==> config.mk <==
export PLATFORM = ihp-sg13g2
export DESIGN_NAME = pipe_de_exe
export DESIGN_NICKNAME = d
export VERILOG_FILES = /design/src/rtl/pipe_de_exe.sv
export SDC_FILE = /design/constraint.sdc
export NUM_CORES = 1
export LEC_CHECK = 0
export BUFFER_PORTS_ARGS = -buffer_cell sg13g2_buf_2
export CORE_AREA = 20 20 173 176
export CTS_CLUSTER_SIZE = 6
export DETAILED_ROUTE_END_ITERATION = 6
export DIE_AREA = 0 0 193 196
export GPL_TIMING_DRIVEN = 0
export PLACE_DENSITY_LB_ADDON = 0.15
export SLEW_MARGIN = 20
export SYNTH_ARGS = -nofsm -noshare
export SYNTH_HDL_FRONTEND = slang
export SYNTH_SLANG_ARGS = --single-unit
==> constraint.sdc <==
create_clock -name clk -period 9 [get_ports clk]
set_input_delay 1.35 -clock clk [delete_from_list [all_inputs] [get_ports clk]]
set_output_delay 1.35 -clock clk [all_outputs]
set_load 0.005 [all_outputs]
==> src/rtl/pipe_de_exe.sv <==
// Decode-to-execute pipeline register with load-use bubble insertion and flush handling.
// Optional stall/flush performance counters are built only when PIPE_DE_EXE_PERF_CNT_EN is defined.
module pipe_de_exe #(
    parameter logic [31:0] NOP_INSTR = 32'h00000013,
    parameter int          CNT_W     = 16
) (
    input  logic             clk,
    input  logic             rst,
    input  logic [31:0]      instr_de,
    input  logic [31:0]      pc_de,
    input  logic [31:0]      pc_4_de,
    input  logic [31:0]      rs1_data_de,
    input  logic [31:0]      rs2_data_de,
    input  logic             valid_de,
    input  logic             stall,
    input  logic             hazard,
    input  logic             fwd_a_sel,
    input  logic             fwd_b_sel,
    input  logic [31:0]      data_a_mgr,
    input  logic [31:0]      data_b_mgr,
    input  logic             flush,
    output logic             hold_de,
    output logic [31:0]      instr_exe,
    output logic [31:0]      pc_exe,
    output logic [31:0]      pc_4_exe,
    output logic [31:0]      data_a_exe,
    output logic [31:0]      data_b_exe,
    output logic             valid_exe
`ifdef PIPE_DE_EXE_PERF_CNT_EN
    ,
    output logic [CNT_W-1:0] stall_cnt,
    output logic [CNT_W-1:0] flush_cnt
`endif
);

    typedef enum logic {
        RUN    = 1'b0,
        BUBBLE = 1'b1
    } state_t;

    state_t      state_q, state_d;
    logic [31:0] instr_q, instr_d;
    logic [31:0] pc_q, pc_d;
    logic [31:0] pc_4_q, pc_4_d;
    logic [31:0] data_a_q, data_a_d;
    logic [31:0] data_b_q, data_b_d;
    logic        valid_q, valid_d;
    logic        insert_bubble;

    // Flush wins over stall; either one replaces the execute slot with a NOP.
    assign insert_bubble = flush | stall;
    assign hold_de       = stall & ~flush;

    always_comb begin
        state_d  = RUN;
        instr_d  = instr_de;
        pc_d     = pc_de;
        pc_4_d   = pc_4_de;
        data_a_d = (hazard & fwd_a_sel) ? data_a_mgr : rs1_data_de;
        data_b_d = (hazard & fwd_b_sel) ? data_b_mgr : rs2_data_de;
        valid_d  = valid_de;

        case (state_q)
            RUN:     state_d = stall ? BUBBLE : RUN;
            BUBBLE:  state_d = stall ? BUBBLE : RUN;
            default: state_d = RUN;
        endcase
        if (flush) begin
            state_d = RUN;
        end

        // Bubbles keep the PC of the last real instruction in execute.
        if (insert_bubble) begin
            instr_d  = NOP_INSTR;
            pc_d     = pc_q;
            pc_4_d   = pc_4_q;
            data_a_d = 32'h0;
            data_b_d = 32'h0;
            valid_d  = 1'b0;
        end
    end

    always_ff @(posedge clk or posedge rst) begin
        if (rst) begin
            state_q  <= RUN;
            instr_q  <= NOP_INSTR;
            pc_q     <= 32'h0;
            pc_4_q   <= 32'h0;
            data_a_q <= 32'h0;
            data_b_q <= 32'h0;
            valid_q  <= 1'b0;
        end else begin
            state_q  <= state_d;
            instr_q  <= instr_d;
            pc_q     <= pc_d;
            pc_4_q   <= pc_4_d;
            data_a_q <= data_a_d;
            data_b_q <= data_b_d;
            valid_q  <= valid_d;
        end
    end

    assign instr_exe  = instr_q;
    assign pc_exe     = pc_q;
    assign pc_4_exe   = pc_4_q;
    assign data_a_exe = data_a_q;
    assign data_b_exe = data_b_q;
    assign valid_exe  = valid_q;

`ifdef PIPE_DE_EXE_PERF_CNT_EN
    logic [CNT_W-1:0] stall_cnt_q, stall_cnt_d;
    logic [CNT_W-1:0] flush_cnt_q, flush_cnt_d;

    // Both counters stick at all-ones instead of wrapping.
    always_comb begin
        stall_cnt_d = stall_cnt_q;
        flush_cnt_d = flush_cnt_q;
        if (hold_de && (stall_cnt_q != {CNT_W{1'b1}})) begin
            stall_cnt_d = stall_cnt_q + CNT_W'(1);
        end
        if (flush && (flush_cnt_q != {CNT_W{1'b1}})) begin
            flush_cnt_d = flush_cnt_q + CNT_W'(1);
        end
    end

    always_ff @(posedge clk or posedge rst) begin
        if (rst) begin
            stall_cnt_q <= '0;
            flush_cnt_q <= '0;
        end else begin
            stall_cnt_q <= stall_cnt_d;
            flush_cnt_q <= flush_cnt_d;
        end
    end

    assign stall_cnt = stall_cnt_q;
    assign flush_cnt = flush_cnt_q;
`endif

endmodule
* Word-level counts from Yosys, hierarchy flattened *
Cells that the tools add are included.

word-level totals
  flip-flop bits (word level) = 161
  bits in latches = 0
  output and inout bits = 162
  input bits = 232
  memory bits (writable) = 0
  ROM bits = 0
  memories kept = 0

operators by class
  divide/modulo/power cells = 0
  reduce and logical (&&, ||, !) cells = 0
  equal/unequal tests = 0
  bitwise operators = 5
  add/subtract/negate cells = 0
  multiply operators = 0
  $lt $le $gt $ge = 0
  multiplexer cells = 6
  shift-type cells = 0

operators by type and width
  operator           count
  32-bit 2-to-1 mux  5
  1-bit bitwise AND  3
  1-bit 2-to-1 mux   1
  1-bit inverter     1
  1-bit OR           1

* Longest topological paths before layout *
  depth after elaboration = 3
  gate-level depth with buffers = 5
  mapped depth without buffers = 3

* Least setup slack after synthesis *
OpenSTA, ideal clock, no wires.

  path kind = input -> output
  start point = input port stall
  end point = output port hold_de
  path slack = 6.213 ns
  data arrival time = 1.437 ns
  path buffers = 0
  cell stages on the path = 1
  path through = nor2b_1

between the ends
  cells in the longest elaborated chain, start to end = 1

RTL lines
  element            line  RTL
  start, declared    15    input logic stall,
  1-bit bitwise AND  52    assign hold_de = stall & ~flush;
  end, declared      22    output logic hold_de,

Every way passes these cells.

* Worst setup path in the final report *
Same ends and word-level chain as after synthesis.

==> metrics.md <==
| Metric | Value |
|---|---|
| Largest net degree at the start of global routing | `17` |
| Skew final | `0 ns` |
| Worst path cell trace | `buf_2 -> nor2b_1 -> buf_2` |
| Period utilisation layout | `32.8%` |
| Vias in the first global route | `5632` |
| Max Cap Viol | `0` |
| Unrepaired setup endpoints after global routing | `no` |
| Status | `finished, violations left` |
| Top cell by count, worst path | `buf_2` |
| Antenna Nets Post-Route | `0` |
| Slowest-stage cell, CP | `nor2b_1` |
| Drt total wl | `33.5 mm` |
| I/O Pins | `394` |
| CP delay by family, top | `buffers and inverters` |
| Final Cell Area | `0.0168 mm^2` |
| Slew @ Worst Pin | `0.283 ns` |
| Multi-input logic area | `0.00303 mm^2` |
| Clock sink count | `161` |
| Clock tree buffer depth | `3` |
| ANT cells | `0` |
| CTS tree | `built` |
| Post-synthesis sequential area ratio | `70.0%` |
| Area grow syn2layout | `48.7%` |
| FF+latch count, synth | `161` |
| Hpwl dp | `28.0 mm` |
| Main area contributors after synthesis | `dfrbpq_1 (70%), mux2_1 (10%), nand2_1 (8.4%), a21oi_1 (5.2%), and2_1 (2.6%)` |
| Max-fanout violation count | `1` |
| Port Buffers | `393` |
| Unique masters post-synth | `14` |
| First-pass GRT wire length | `46.8 mm` |
| Initial Util | `48.8%` |
| H-tree depth | `5` |
| CTS root buf | `buf_8` |
| Sequential cell area | `0.00789 mm^2` |
| Warnings, synthesis | `1` |
| Drc violations | `0` |
| Drt first pass iters | `4` |
| Die outline width | `193 um` |
| Final hold vios | `0` |
| Core box area | `0.0231 mm^2` |
| Flop-to-flop setup slack | `8.57 ns` |
| GPL Wtd Cong | `0.642` |
| Row Count | `40` |
| Hold Path Class | `reg -> reg` |
| Cell Area, Synth | `0.0113 mm^2` |
| Finished Layout Cells | `993` |
| Filler Cells Inserted | `980` |
| Leakage power | `549 nW` |
| Worst skew pair latency | `0.37 ns` |
| Setup_tns | `0 ns` |
| DP Area | `0.0152 mm^2` |
| Max transition margin | `88.7%` |
| Tap cells | `0` |
| Share of cells above drive strength 1 | `46.5%` |
| Starting DRT DRC Count | `185` |
| Layout net count | `1226` |
| Worst-path fanout max | `3` |
| Post-synth top area cell | `dfrbpq_1` |
| Post-CTS Hold Fix Bufs | `0` |
| Fin Hold WS | `0.314 ns` |
| WS Path Type | `in -> out` |
| Crit path required time | `7.65 ns` |
| Die ar. | `0.0378 mm^2` |
| Peak VDD IR | `2110 uV` |
| Gr ovfl total | `0` |
| Cts repair resizes | `0` |
| Setup-failing EPs final | `0` |
| Vias | `5276` |
| Crit path DAT | `1.60 ns` |
| Gr usage total | `11.6%` |
| Worst-path clk slew | `0.02 ns` |
| Worst path bufs/invs | `2` |
| Syn_area_per_cell | `22.9 um^2` |
| Via/cell ratio | `5.31` |
| Initial antenna violation count | `0` |
| Drt wl/cell | `33.8 um` |
| Syn_nets | `725` |
| Cell count after synthesis | `493` |
| Crit path time final | `2.95 ns` |
| Violated checks | `max-fanout violations` |
| Maximum operating frequency | `0.339 GHz` |
| Pwr dens | `117 mW/mm^2` |
| Final Slew Violations | `0` |
| CP startpoint kind | `input pin` |
| Crit end category | `output port` |
| Total CTS buffers | `49` |
| Slowest cell delay on critical path | `0.10 ns` |
| # Post-CTS Setup Buffers | `0` |
| Die Y-Extent | `196 um` |
| Yosys top cell area share | `70.0%` |
| Placed insts | `943` |
-- per-layer routing --
| metal | wire length (um) | global-route usage, % |
|---|---|---|
| Metal2 | 17400 | 28.1 |
| Metal3 | 15700 | 19.0 |
| Metal4 | 435 | 0.0929 |
| Metal5 | 0 | 0 |
-- synth_stat cells --
cell type / n
inv_1: 4
and2_1: 32
buf_8: 3
nor2_1: 3
buf_4: 4
mux2_1: 64
a21oi_1: 64
nand2_1: 130
nor2b_1: 1
nor2_2: 1
or2_1: 1
dfrbpq_1: 161
buf_1: 13
buf_2: 12
-- layout by cell type, fill, tap and decap left out --
master,instances
buf_4,4
and2_1,32
nor2b_1,1
dfrbpq_1,161
a21oi_1,64
or2_1,1
buf_1,70
nor2_2,1
buf_8,36
mux2_1,64
buf_16,16
nand2_1,130
inv_1,5
buf_2,405
nor2_1,3
-- per-stage QoR --
step	utilization, %	total power [mW]	setup slack [ns]
global placement	64.3	1.22	3.80
floorplan	-	1.12	4.70
detailed placement	66.1	1.22	6.06
global route	72.6	2.03	6.02
CTS	72.6	1.98	6.05
finish	72.6	1.97	6.05
-- final cells by class --
| cell class | count | area share (%) |
|---|---|---|
| Buffer | 32 | 1.98 |
| Clock buffer | 49 | 8.98 |
| Clock inverter | 1 | 0.0325 |
| Inverter | 4 | 0.130 |
| Multi-Input combinational cell | 296 | 18.1 |
| Sequential cell | 161 | 47.1 |
| Timing Repair Buffer | 450 | 23.7 |
-- power breakdown --
part           internal (mW)  total, mW  switching [mW]
sequential              1.03       1.05          0.0161
combinational         0.0913      0.162          0.0702
clock                  0.527      0.757           0.229
-- kinds of logic (layout without fill, tap and decap cells) --
| group | Yosys count | after routing | synth area share (%) |
|---|---|---|---|
| mux | 64 | 64 | 10.3 |
| buf+inv | 36 | 536 | 3.14 |
| simple gates | 168 | 168 | 11.4 |
| flops | 161 | 161 | 70.0 |
| compound gates | 64 | 64 | 5.15 |
-- state kept, by name (all words and copies together), names as in the netlist --
| signal | count |
|---|---|
| data_a_exe | 32 |
| pc_exe | 32 |
| instr_exe | 32 |
| pc_4_exe | 32 |
| data_b_exe | 32 |
| valid_exe | 1 |
-- worst paths after layout --
check | depth (start not counted) | startpoint | to
min in group asynchronous | 4 | rst | pc_exe[2]
hold reg to reg | 1 | pc_exe[8] | pc_exe[8]
hold / removal | 1 | pc_exe[8] | pc_exe[8]
max in group asynchronous | 6 | rst | data_b_exe[25]
setup reg to reg | 1 | pc_4_exe[11] | pc_4_exe[11]
setup / recovery | 3 | stall | hold_de
Power figures use the tool's default switching activity.
